`src/rtl/fpu_pkg.sv`:
```
// rtl/fpu_pkg.sv - shared constants and state encoding for the FPU request scheduler
package fpu_pkg;

    localparam logic [1:0] OP_ADD = 2'b00;
    localparam logic [1:0] OP_SUB = 2'b01;
    localparam logic [1:0] OP_MUL = 2'b10;
    localparam logic [1:0] OP_DIV = 2'b11;

    localparam logic [1:0] ST_IDLE  = 2'd0;
    localparam logic [1:0] ST_ISSUE = 2'd1;
    localparam logic [1:0] ST_WAIT  = 2'd2;
    localparam logic [1:0] ST_RESP  = 2'd3;

    typedef enum logic [1:0] {
        S_IDLE  = ST_IDLE,
        S_ISSUE = ST_ISSUE,
        S_WAIT  = ST_WAIT,
        S_RESP  = ST_RESP
    } state_e;

endpackage

```
`src/rtl/rr_arbiter.sv`:
```
// rtl/rr_arbiter.sv - round-robin one-hot arbiter starting its search at ptr
//
// Ports:
//   req     request bits, one per requester
//   ptr     highest-priority requester index (must be < NREQ)
//   en      when low no grant is issued
//   gnt     one-hot grant (all zero when nothing is granted)
//   gnt_id  index of the granted requester (0 when nothing is granted)
module rr_arbiter #(
    parameter int NREQ = 4
) (
    input  logic [NREQ-1:0]         req,
    input  logic [$clog2(NREQ)-1:0] ptr,
    input  logic                    en,
    output logic [NREQ-1:0]         gnt,
    output logic [$clog2(NREQ)-1:0] gnt_id
);

    localparam int IDW = $clog2(NREQ);

    // One extra bit so ptr+k never overflows before the wrap at NREQ,
    // which matters when NREQ is not a power of two.
    logic [IDW:0] idx;
    logic         found;

    always_comb begin
        gnt    = '0;
        gnt_id = '0;
        found  = 1'b0;
        idx    = '0;
        for (int k = 0; k < NREQ; k++) begin
            idx = {1'b0, ptr} + (IDW+1)'(k);
            if (idx >= (IDW+1)'(NREQ)) begin
                idx = idx - (IDW+1)'(NREQ);
            end
            if (en && !found && req[idx[IDW-1:0]]) begin
                gnt[idx[IDW-1:0]] = 1'b1;
                gnt_id            = idx[IDW-1:0];
                found             = 1'b1;
            end
        end
    end

endmodule

```
`src/rtl/fpu_req_scheduler.sv`:
```
// rtl/fpu_req_scheduler.sv - round-robin sharing of one FPU among NREQ requesters
//
// Ports:
//   clk, reset_n                        clock, async active-low reset
//   req_valid/req_ready                 per-requester handshake (req_ready one-hot)
//   req_a/req_b/req_sel/req_rmode       packed per-requester operands and controls
//   rsp_valid/rsp_ready                 response handshake
//   rsp_id/rsp_y/rsp_error/rsp_overflow response payload tagged with requester id
//   fpu_start/fpu_a/fpu_b/fpu_sel/fpu_rmode  FPU command side, operands registered
//   fpu_y/fpu_error/fpu_overflow        FPU result side
//   busy                                high whenever an operation is in progress
module fpu_req_scheduler
    import fpu_pkg::*;
#(
    parameter int NREQ    = 4,
    parameter int IDW     = $clog2(NREQ),
    parameter int FPU_LAT = 1
) (
    input  logic              clk,
    input  logic              reset_n,
    input  logic [NREQ-1:0]   req_valid,
    output logic [NREQ-1:0]   req_ready,
    input  logic [NREQ*32-1:0] req_a,
    input  logic [NREQ*32-1:0] req_b,
    input  logic [NREQ*2-1:0] req_sel,
    input  logic [NREQ*2-1:0] req_rmode,
    output logic              rsp_valid,
    input  logic              rsp_ready,
    output logic [IDW-1:0]    rsp_id,
    output logic [31:0]       rsp_y,
    output logic              rsp_error,
    output logic              rsp_overflow,
    output logic              fpu_start,
    output logic [31:0]       fpu_a,
    output logic [31:0]       fpu_b,
    output logic [1:0]        fpu_sel,
    output logic [1:0]        fpu_rmode,
    input  logic [31:0]       fpu_y,
    input  logic              fpu_error,
    input  logic              fpu_overflow,
    output logic              busy
);

    localparam int WCW = (FPU_LAT > 1) ? $clog2(FPU_LAT) : 1;

    state_e         state_q, state_d;
    logic [IDW-1:0] rr_ptr_q, rr_ptr_d;
    logic [IDW-1:0] id_q, id_d;
    logic [31:0]    a_q, a_d, b_q, b_d;
    logic [1:0]     sel_q, sel_d, rmode_q, rmode_d;
    logic [WCW-1:0] wcnt_q, wcnt_d;
    logic [31:0]    y_q, y_d;
    logic           err_q, err_d, ovf_q, ovf_d;

    logic [NREQ-1:0] gnt;
    logic [IDW-1:0]  gnt_id;
    logic            arb_en;

    // Gating with reset_n keeps req_ready low while reset is held, even if
    // requesters keep their valids asserted.
    assign arb_en = (state_q == S_IDLE) && reset_n;

    rr_arbiter #(.NREQ(NREQ)) u_arb (
        .req    (req_valid),
        .ptr    (rr_ptr_q),
        .en     (arb_en),
        .gnt    (gnt),
        .gnt_id (gnt_id)
    );

    always_comb begin
        state_d  = state_q;
        rr_ptr_d = rr_ptr_q;
        id_d     = id_q;
        a_d      = a_q;
        b_d      = b_q;
        sel_d    = sel_q;
        rmode_d  = rmode_q;
        wcnt_d   = wcnt_q;
        y_d      = y_q;
        err_d    = err_q;
        ovf_d    = ovf_q;
        case (state_q)
            S_IDLE: begin
                // A grant is only issued to a valid requester, so any grant is a handshake.
                if (|gnt) begin
                    id_d     = gnt_id;
                    rr_ptr_d = (gnt_id == IDW'(NREQ-1)) ? '0 : gnt_id + 1'b1;
                    for (int i = 0; i < NREQ; i++) begin
                        if (gnt[i]) begin
                            a_d     = req_a[32*i +: 32];
                            b_d     = req_b[32*i +: 32];
                            sel_d   = req_sel[2*i +: 2];
                            rmode_d = req_rmode[2*i +: 2];
                        end
                    end
                    state_d = S_ISSUE;
                end
            end
            S_ISSUE: begin
                wcnt_d  = WCW'(FPU_LAT-1);
                state_d = S_WAIT;
            end
            S_WAIT: begin
                if (wcnt_q == '0) begin
                    y_d     = fpu_y;
                    err_d   = fpu_error;
                    ovf_d   = fpu_overflow;
                    state_d = S_RESP;
                end else begin
                    wcnt_d = wcnt_q - 1'b1;
                end
            end
            S_RESP: begin
                if (rsp_ready) begin
                    state_d = S_IDLE;
                end
            end
            default: state_d = S_IDLE;
        endcase
    end

    always_ff @(posedge clk or negedge reset_n) begin
        if (!reset_n) begin
            state_q  <= S_IDLE;
            rr_ptr_q <= '0;
            id_q     <= '0;
            a_q      <= '0;
            b_q      <= '0;
            sel_q    <= '0;
            rmode_q  <= '0;
            wcnt_q   <= '0;
            y_q      <= '0;
            err_q    <= 1'b0;
            ovf_q    <= 1'b0;
        end else begin
            state_q  <= state_d;
            rr_ptr_q <= rr_ptr_d;
            id_q     <= id_d;
            a_q      <= a_d;
            b_q      <= b_d;
            sel_q    <= sel_d;
            rmode_q  <= rmode_d;
            wcnt_q   <= wcnt_d;
            y_q      <= y_d;
            err_q    <= err_d;
            ovf_q    <= ovf_d;
        end
    end

    assign req_ready    = gnt;
    assign fpu_start    = (state_q == S_ISSUE);
    assign rsp_valid    = (state_q == S_RESP);
    assign busy         = (state_q != S_IDLE);
    assign fpu_a        = a_q;
    assign fpu_b        = b_q;
    assign fpu_sel      = sel_q;
    assign fpu_rmode    = rmode_q;
    assign rsp_id       = id_q;
    assign rsp_y        = y_q;
    assign rsp_error    = err_q;
    assign rsp_overflow = ovf_q;

endmodule
```
`config.mk`:
```
export PLATFORM = ihp-sg13g2
export DESIGN_NAME = fpu_req_scheduler
export DESIGN_NICKNAME = d
export VERILOG_FILES = /design/src/rtl/fpu_pkg.sv /design/src/rtl/rr_arbiter.sv /design/src/rtl/fpu_req_scheduler.sv
export SDC_FILE = /design/constraint.sdc
export NUM_CORES = 1
export LEC_CHECK = 0
export ABC_AREA = 1
export BUFFER_PORTS_ARGS = -buffer_cell sg13g2_buf_2
export CAP_MARGIN = 5
export CORE_MARGIN = 25
export CORE_UTILIZATION = 49
export DETAILED_ROUTE_END_ITERATION = 12
export PLACE_DENSITY_LB_ADDON = 0.05
export SLEW_MARGIN = 20
export SYNTH_ARGS = -nofsm -noshare
export SYNTH_HDL_FRONTEND = slang
export SYNTH_HIERARCHICAL = 1
export SYNTH_SLANG_ARGS = --single-unit
```
`constraint.sdc`:
```
create_clock -name clk -period 1.9 [get_ports clk]
set_input_delay 0.095 -clock clk [delete_from_list [all_inputs] [get_ports clk]]
set_output_delay 0.095 -clock clk [all_outputs]
set_load 0.02 [all_outputs]
```
Word-level counts from Yosys, hierarchy flattened --
Index checks and enable logic that the tools add are counted.
Cells by class: reductions and logical operators 24, mux-type cells 54, add/subtract/negate cells 9, order comparisons 12, equal/unequal tests 7, bitwise operators 4
Operators with widths (number):
- $mux W32 | 8
- $mux W2 | 20
- $mux W4 | 4
- $logic_and A1 B1 Y1 | 12
- $lt A2 B3 Y1 const B | 4
- $mux W1 | 12
- $or A4 B4 Y4 | 3
- $ge A3 B3 Y1 const B | 3
- $bmux W1 S2 | 4
- $demux W1 S2 | 4
- $ge A2 B1 Y1 const B | 4
- $pmux W2 S4 | 1
- $sub A2 B1 Y2 const B | 4
- $add A2 B2 Y3 const B | 2
- $eq A2 B2 Y1 const B | 3
- $reduce_and A3 Y1 | 2
- $ne A2 B1 Y1 const B | 2
- $reduce_and A2 Y1 | 2
- $reduce_bool A2 Y1 | 2
- $reduce_bool A4 Y1 | 1
- $reduce_or A4 Y1 | 1
- $add A2 B1 Y3 const B | 1
- $ge A2 B3 Y1 const B | 1
- $logic_not A1 Y1 | 3
- 7 further kinds | 7
Storage, ports and cells: word-level logic and storage cells 121, flip-flop bits (word level) 109, bits of input ports 313

Depth between registers and ports, before layout --
Gate-level depths: netlist (run 1).
word-level depth 22, depth in mapped cells 20, depth with buffers taken out 16

Cells and area by module --
Netlist (run 1), hierarchy kept.
By module, submodules not included:
- fpu_req_scheduler | area an instance 12882.2 um^2, seq. area each 5290.8 um^2, cells each 993, instances 1
- rr_arbiter | area an instance 555.2 um^2, seq. area each 0.0 um^2, cells each 65, instances 1

Least setup slack after synthesis (run 1) --
No wires, ideal clock.
kind flip-flop to flip-flop, from register state_q[1], to register b_q[10], in the netlist fpu_b[10], path buffers 5, clock period less this slack 1899 ps, stages on the path, launching flop included 21, path slack 1 ps, data arrival time 1782 ps, library setup time 117 ps, data required time 1783 ps, cells stage by stage dfrbpq_1 inv_1 nand2_2 nor2b_1 nand2_1 a21oi_1 nor3_2 nand3_1 inv_1 nand2b_1 nand3_1 buf_8 nor2_2 buf_8 nand2_2 nand2b_2 buf_8 buf_16 buf_16 nand2_2 nand2_1
On the way: elaborated cells on any way between the ends 28, those cells by class 10 x mux; 3 x bitwise; 15 x reduce/logical
RTL lines:
- start, declared | line fpu_req_scheduler.sv:46 | state_e state_q, state_d;
- start signal, assigned | line fpu_req_scheduler.sv:137 | state_q <= state_d;
- $logic_not A2 Y1 * | line fpu_req_scheduler.sv:61 | assign arb_en = (state_q == S_IDLE) && reset_n;
- $logic_and A1 B1 Y1 * | line fpu_req_scheduler.sv:61
- via arb_en | line fpu_req_scheduler.sv:57 | logic arb_en;
- $logic_and A1 B1 Y1 | line rr_arbiter.sv:36 | if (en && !found && req[idx[IDW-1:0]]) begin
- $mux W1 | line rr_arbiter.sv:36
- $logic_not A1 Y1 | line rr_arbiter.sv:36
- $logic_and A1 B1 Y1 (2 in a row) | line rr_arbiter.sv:36
- $mux W1 | line rr_arbiter.sv:36
- $logic_not A1 Y1 | line rr_arbiter.sv:36
- $logic_and A1 B1 Y1 (2 in a row) | line rr_arbiter.sv:36
- $mux W1 | line rr_arbiter.sv:36
- $logic_not A1 Y1 | line rr_arbiter.sv:36
- $logic_and A1 B1 Y1 (2 in a row) | line rr_arbiter.sv:36
- $mux W4 * | line rr_arbiter.sv:36
- via req_ready[2] | line fpu_req_scheduler.sv:22 | output logic [NREQ-1:0] req_ready,
- $reduce_bool A4 Y1 (no source line), or another cell as far along
- $reduce_and A3 Y1 (no source line) / $mux W32 (equally long branches)
- end signal, assigned | line fpu_req_scheduler.sv:129 | b_q <= '0;
- end signal, assigned | line fpu_req_scheduler.sv:141 | b_q <= b_d;
- end, declared | line fpu_req_scheduler.sv:49 | logic [31:0] a_q, a_d, b_q, b_d;
The timed path passes the listed nets; every way through them passes the cells marked *. A chain may end at the register's enable or synchronous reset.

Worst setup path in the final report (run 1) --
from register rr_ptr_q[0], to register a_q[20], in the netlist fpu_a[20]
On the way: longest elaborated chain between the ends 21, elaborated cells on any way between the ends 69, those cells by class 7 x add/sub; 12 x order compare; 30 x mux; 3 x bitwise; 17 x reduce/logical
Ends and longest elaborated chain:
- start, declared | line fpu_req_scheduler.sv:47 | logic [IDW-1:0] rr_ptr_q, rr_ptr_d;
- start signal, assigned | line fpu_req_scheduler.sv:138 | rr_ptr_q <= rr_ptr_d;
- parallel branches: the longest is 17 deep, another holds $add A2 B1 Y3
- $mux W4 * | line rr_arbiter.sv:36
- $mux W32 (3 in a row) | line fpu_req_scheduler.sv:90 | if (gnt[i]) begin
- end signal, assigned | line fpu_req_scheduler.sv:128 | a_q <= '0;
- end signal, assigned | line fpu_req_scheduler.sv:140 | a_q <= a_d;
- end, declared | line fpu_req_scheduler.sv:49
Mark *: on every way between the ends. The select of a mux whose other input is x is not followed.

==> run metrics, run 1 <==
Crit. End Element=flop; share of the synthesized area in the top cell type=39.4%; drc violations=0; final hold vios=0; root buf cell=buf_8; worst r2r path cells=17; clk slew on worst S/H paths=0.03 ns; initial antenna violation count=1; Worst Hold End=state_q[0]; number of buffers created by CTS=17; Synth area leaders=dfrbpq_1 39%, nand2_1 29%, nand3_1 9.4%, mux2_1 4.6%, nand2_2 3.4%; RSZ-0062 raised after global routing=true; register area=5290 um2; hold slack=0.0313 ns; CTS tree=done; die height=216 um; CTS H-tree depth=4; required time of the critical path=2.08 ns; Core Footprint=26,800 um2; multi-input combinational cell area=6680 um2; vias post-DR=8,661; I/O Buffers=423; Worst-Skew Late Latency=0.30 ns; fin. max-slew vios=0; number of fill cells in the layout=1,299; Crit Path Category=reg -> reg; r2r setup slk=0.009 ns; most frequent cells in the layout=526 x nand2_1, 439 x buf_2, 139 x nand3_1, 107 x dfrbpq_1, 85 x inv_1; fmax=0.529 GHz; vias in the first global route=8,593; Mapped Cells=1,058; RD Place Congestion=0.612; global-route wire length before repair=63,500 um; WL final=46,200 um; worst slew pin tran=0.316 ns; Peak supply drop=14.0 mV; syn_nets=1,371; commonest non-fill, non-tap cell in the layout=nand2_1; vias per inst=5.35; R2R Path End=fpu_a[20]; FP Rows=43; Clock Path Buffers=2; Starting Density=50.1%; grt ovf=0; n_taps=0; dominant cell type by area after synthesis=dfrbpq_1; crit path launch type=flop; Yosys warnings=4; status=finished, violations left; final antenna-violating net count=0; largest net degree at the start of global routing=17; Total Neg Setup Slack=0 ns; die area=46,500 um2; Final HPWL DP=37,600 um; WHS Path Cells=3; DRT iter0 DRCs=428; hold wc startpoint=rsp_ready; Max-Cap Viols=0; CP startpoint=rr_ptr_q[0]; Synth cell types=28; max-fanout violation count=1; register area share after synthesis=39.4%; endpoints failing setup=0; syn avg cell area=12.7 um2; cell area after synthesis=13,400 um2; leakage power=0.604 uW; drt pass-1 iters=5; WP data arrival=2.07 ns; RR Startpoint=rr_ptr_q[0]; hold crit path type=in -> reg; critical path peak fanout=8; GRT Util Overall=12.6%; n_diodes=0; share of cells above drive strength 1=36.1%; Rel. slew slack=87.4%; clk_skew=0.00503 ns; Tcrit/Tclk final=99.5%; failing checks=max-fanout violations; Tmin final=1.89 ns; final net count=1,930; Ports=424; synthesized flop and latch total=108; Pwr per Cell Area=759 nW/um2; wire length per cell=28.5 um; Sink Count=108; Die Width=216 um; Area growth syn-to-layout=47.3%
## sequential cells by signal, summed over array words and instances, names as in the netlist
name          cells
fpu_a            32
fpu_b            32
rsp_y            32
fpu_rmode         2
fpu_sel           2
rr_ptr_q          2
rsp_id            2
state_q           2
rsp_error         1
rsp_overflow      1
## metrics by stage
stage	utilization, %	instances	instance area, um2	setup WS, ns	power [uW]
floorplan	-	1058	13400	0.000892	9620
global placement	65.9	1549	17700	0.0332	12100
detailed placement	65.9	1549	17700	-0.0374	12200
CTS	71.2	1607	19100	-0.00538	14300
global route	73.8	1619	19800	-0.119	15900
finish	73.8	1619	19800	0.00896	15000
## synth_stat cells, drive strengths merged
| library cell | count |
|---|---|
| inv | 88 |
| and2 | 1 |
| nand4 | 1 |
| or2 | 1 |
| nand2b | 4 |
| nand2 | 573 |
| nor2 | 13 |
| nor3 | 3 |
| nand3 | 139 |
| xor2 | 1 |
| a21oi | 6 |
| a21o | 1 |
| dfrbpq | 108 |
| buf | 68 |
| mux2 | 34 |
| xnor2 | 1 |
| o21ai | 11 |
| nor2b | 5 |
## power by group
| part | internal [uW] | switching [uW] |
|---|---|---|
| logic | 3730 | 4350 |
| registers | 4600 | 413 |
| clock network | 1270 | 661 |
## cell type report
| type | instances | share of cell area [%] |
|---|---|---|
| clock buffer | 17 | 3.79 |
| timing repair buffer | 608 | 33.1 |
| sequential | 108 | 26.7 |
| multi-input combinational | 794 | 33.7 |
| clock inverter | 4 | 0.110 |
| inverter | 88 | 2.50 |
## metal layers
metal | track usage, % | wire, um | vias up
Metal1 | - | - | 4484
Metal2 | 29.9 | 22500 | 3947
Metal3 | 21.0 | 21700 | 228
Metal4 | 0.327 | 1890 | 2
Metal5 | 0 | 14 | -
## critical path, stage by stage, from the launching register on
cell and delay [ns]:
dfrbpq_2 0.21, buf_8 0.09, xor2_1 0.15, buf_1 0.11, inv_1 0.04, o21ai_1 0.12, nand3_1 0.14, buf_1 0.10
inv_2 0.03, nand2b_1 0.05, nand3_1 0.06, nor2_2 0.06, buf_8 0.08, a21oi_2 0.14, buf_8 0.14, buf_16 0.08
nand3_1 0.10, nand2_1 0.06
## cells by family after synthesis
group	share of synthesized area, %
simple gates	43.3
flops	39.4
compound gates	1.28
buf+inv	11.2
xor+xnor	0.216
mux	4.59
## what timing repair did
item	in CTS	in global routing
pin swaps	2	21
hold endpoints to repair	34	0
setup buffers	3	12
setup endpoints to repair	30	75
resized for setup	18	79
hold buffers	34	0
## worst max path at each step
stage	endpoint
after CTS	req_ready[3]
after global placement	fpu_a[8]
final	fpu_a[20]
after detailed placement	fpu_b[24]
after floorplan	fpu_b[10]
after global routing	fpu_b[2]
No activity file was read; power rests on OpenSTA's default activity.
==> run 2: changes to the inputs <==
Settings changed: SETUP_SLACK_MARGIN from default to 0.2.
==> run 2 against run 1 <==
Effect of this change:
- the flow finishes with violations (max-fanout violations, negative setup slack)
- non-clock buffer count increased by 25
- total power increased by 8.2%
- design area increased by 5.7%
- worst setup slack got worse by 0.020 ns
- critical path depth decreased by 1
- clock skew increased by 0.0028 ns
- utilization increased by 4.2 points
- die area unchanged
- clock power increased by 6%
- global-route usage increased by 0.49 points
- via count increased by 3.2%
==> run metrics, run 2 (synthesized netlist as in run 1, its figures left out) <==
Rel. slew slack=85.6% (-1.8 points); CTS tree=done; most frequent cells in the layout=472 x nand2_1, 441 x buf_2, 139 x nand3_1, 107 x dfrbpq_1, 101 x nand2_2; clk slew on worst S/H paths=0.03 ns (about the same); n_diodes=0 (unchanged); DRT iter0 DRCs=544 (+27%); cell area after layout=20,900 um2 (+5.7%); Final HPWL DP=38,100 um (+1.3%); final antenna-violating net count=0 (unchanged); commonest non-fill, non-tap cell in the layout=nand2_1; placed cells=1,554 (+0.32%); crit-path leading delay family=simple AND/OR/NAND/NOR gates; grt ovf=0 (unchanged); slowest stage delay, CP=0.23 ns (+0.02 ns); Clock Path Buffers=2 (unchanged); Crit. End Element=flop; clk_skew=0.00785 ns (+0.00282 ns); I/O Buffers=423 (unchanged); RD Place Congestion=0.609 (-0.54%); GRT Util Overall=13.1% (+0.49 points); slowest cell on the critical path=dfrbpq_2; failing checks=max-fanout violations, negative setup slack; drc violations=0 (unchanged); vias post-DR=8,942 (+3.2%); Tmin final=1.91 ns (+0.0199 ns); root buf cell=buf_8; RSZ-0062 raised after global routing=true; wire length per cell=29.2 um (+2.5%); Buf+Inv Stages, Crit Path=5 (-3); Max-Cap Viols=0 (unchanged); number of fill cells in the layout=1,190 (-8.4%); leakage power=0.569 uW (-5.8%); Final WS setup=-0.0110 ns (-0.0199 ns); worst slew pin tran=0.361 ns (+0.0441 ns); Most Frequent Cell on Critical Path=nand3_1; global-route wire length before repair=66,100 um (+4.1%); required time of the critical path=2.08 ns (about the same); status=finished, violations left; hold crit path type=in -> reg; final hold vios=0 (unchanged); Peak supply drop=29.6 mV (+110%); Starting Density=50.1% (unchanged); critical path peak fanout=7 (-1); Area growth syn-to-layout=55.7%; die area=46,500 um2 (unchanged); CTS H-tree depth=4 (unchanged); fmax=0.523 GHz (-1.0%); Tcrit/Tclk final=101% (+1.0 points); Die Width=216 um (unchanged); Tot Pwr=16,300 uW (+8.2%); vias in the first global route=8,933 (+4.0%); number of buffers created by CTS=17 (unchanged); vias per inst=5.40 (+1.0%); WL final=48,400 um (+4.8%); Pwr per Cell Area=777 nW/um2 (+2.4%); Sink Count=108 (unchanged); instance area at placement=17,600 um2 (-0.60%); Worst-Skew Late Latency=0.30 ns (about the same); Crit Path Category=reg -> reg; die height=216 um (unchanged); Core Footprint=26,800 um2 (unchanged); Non-Filler Instances=1,655 (+2.2%); share of cells above drive strength 1=39.7% (+3.6 points); FP Rows=43 (unchanged); endpoints failing setup=2 (+2); max-fanout violation count=1 (unchanged); register area=5290 um2 (unchanged); n_taps=0 (unchanged); initial antenna violation count=0 (-1); fin. max-slew vios=0 (unchanged); Ports=424 (unchanged); CP cell instances=buf_2, xor2_1, o21ai_1, nor3_2, nand3_1, nand2_2, nand3_1, nand2_2, buf_2, inv_4, buf_16, buf_16, nand2_1, nand3_1, nand3_1, nand2_1; crit path launch type=flop; WP data arrival=2.09 ns (+0.02 ns); largest net degree at the start of global routing=17 (unchanged); drt pass-1 iters=4 (-1); multi-input combinational cell area=6880 um2 (+2.9%); final net count=1,955 (+1.3%)
==> run 2: changes by cell type in the layout (fill, tap and decap cells not counted) <==
cell / change
buf_8: -3
buf_16: +18
buf_2: +2
buf_1: +15
buf_4: +4
nand2_2: +54
nand2_1: -54
inv_2: -2
inv_1: +2
==> run 2: what timing repair did <==
| item | 4_1_cts | 5_1_grt |
|---|---|---|
| hold buffers | 34 | 0 |
| endpoints found under the hold margin | 34 | 0 |
| gates resized for setup | 115 | 113 |
| setup buffers | 28 | 7 |
| setup endpoints to repair | 75 | 77 |
| pin swaps | 27 | 58 |
| gates cloned | 0 | 0 |
==> run 2: layer usage <==
| layer | part of all wire, % | GRT usage, % | up-vias | wire [um] |
|---|---|---|---|---|
| Metal5 | 0.16 | 0 | - | 79 |
| Metal4 | 4.2 | 0.472 | 6 | 2040 |
| Metal3 | 46 | 21.9 | 272 | 22400 |
| Metal2 | 49 | 30.8 | 4125 | 23800 |
| Metal1 | - | - | 4539 | - |
==> run 2: final cells by class <==
| class | instances | share of cell area [%] |
|---|---|---|
| clock buffer | 28 | 3.96 |
| clock inverter | 4 | 0.104 |
| inverter | 88 | 2.35 |
| multi-input combinational | 794 | 32.9 |
| sequential | 108 | 25.3 |
| timing repair buffer | 633 | 35.4 |
==> run 2: final timing paths <==
path	cells after the start	endpoint	start	slack, ns
max	16	fpu_b[25]	rr_ptr_q[0]	-0.01
min in group asynchronous	2	fpu_a[27]	reset_n	0.18
max reg2reg	16	fpu_b[25]	rr_ptr_q[0]	-0.01
min reg2reg	2	fpu_a[13]	fpu_a[13]	0.29
max in group asynchronous	6	fpu_a[23]	reset_n	0.72
min	3	state_q[0]	rsp_ready	0.03
==> run 2: stage by stage <==
step            TNS, ns  hold WS [ns]  utilization (%)  worst slack, ns
2_1_floorplan         0         0.192                -           0.0726
3_3_place_gp   -0.00337         0.280             65.5         -0.00337
3_5_place_dp     -0.749         0.284             65.5          -0.0641
4_1_cts               0        0.0121             74.3           0.0856
5_1_grt           -8.73        0.0236             77.9           -0.169
6_report        -0.0143        0.0289             77.9          -0.0110
==> run 2: tightest hold or removal path, delay by kind of cell <==
family / cells / cell delay (ns)
buffers and inverters: 1 / 0.05
AOI/OAI and AO/OA: 2 / 0.15
==> run 2: report_power, final <==
| group | switching [uW] | total (uW) | internal, uW |
|---|---|---|---|
| clock network | 704 | 2040 | 1330 |
| logic | 4640 | 9200 | 4560 |
| registers | 429 | 5030 | 4600 |
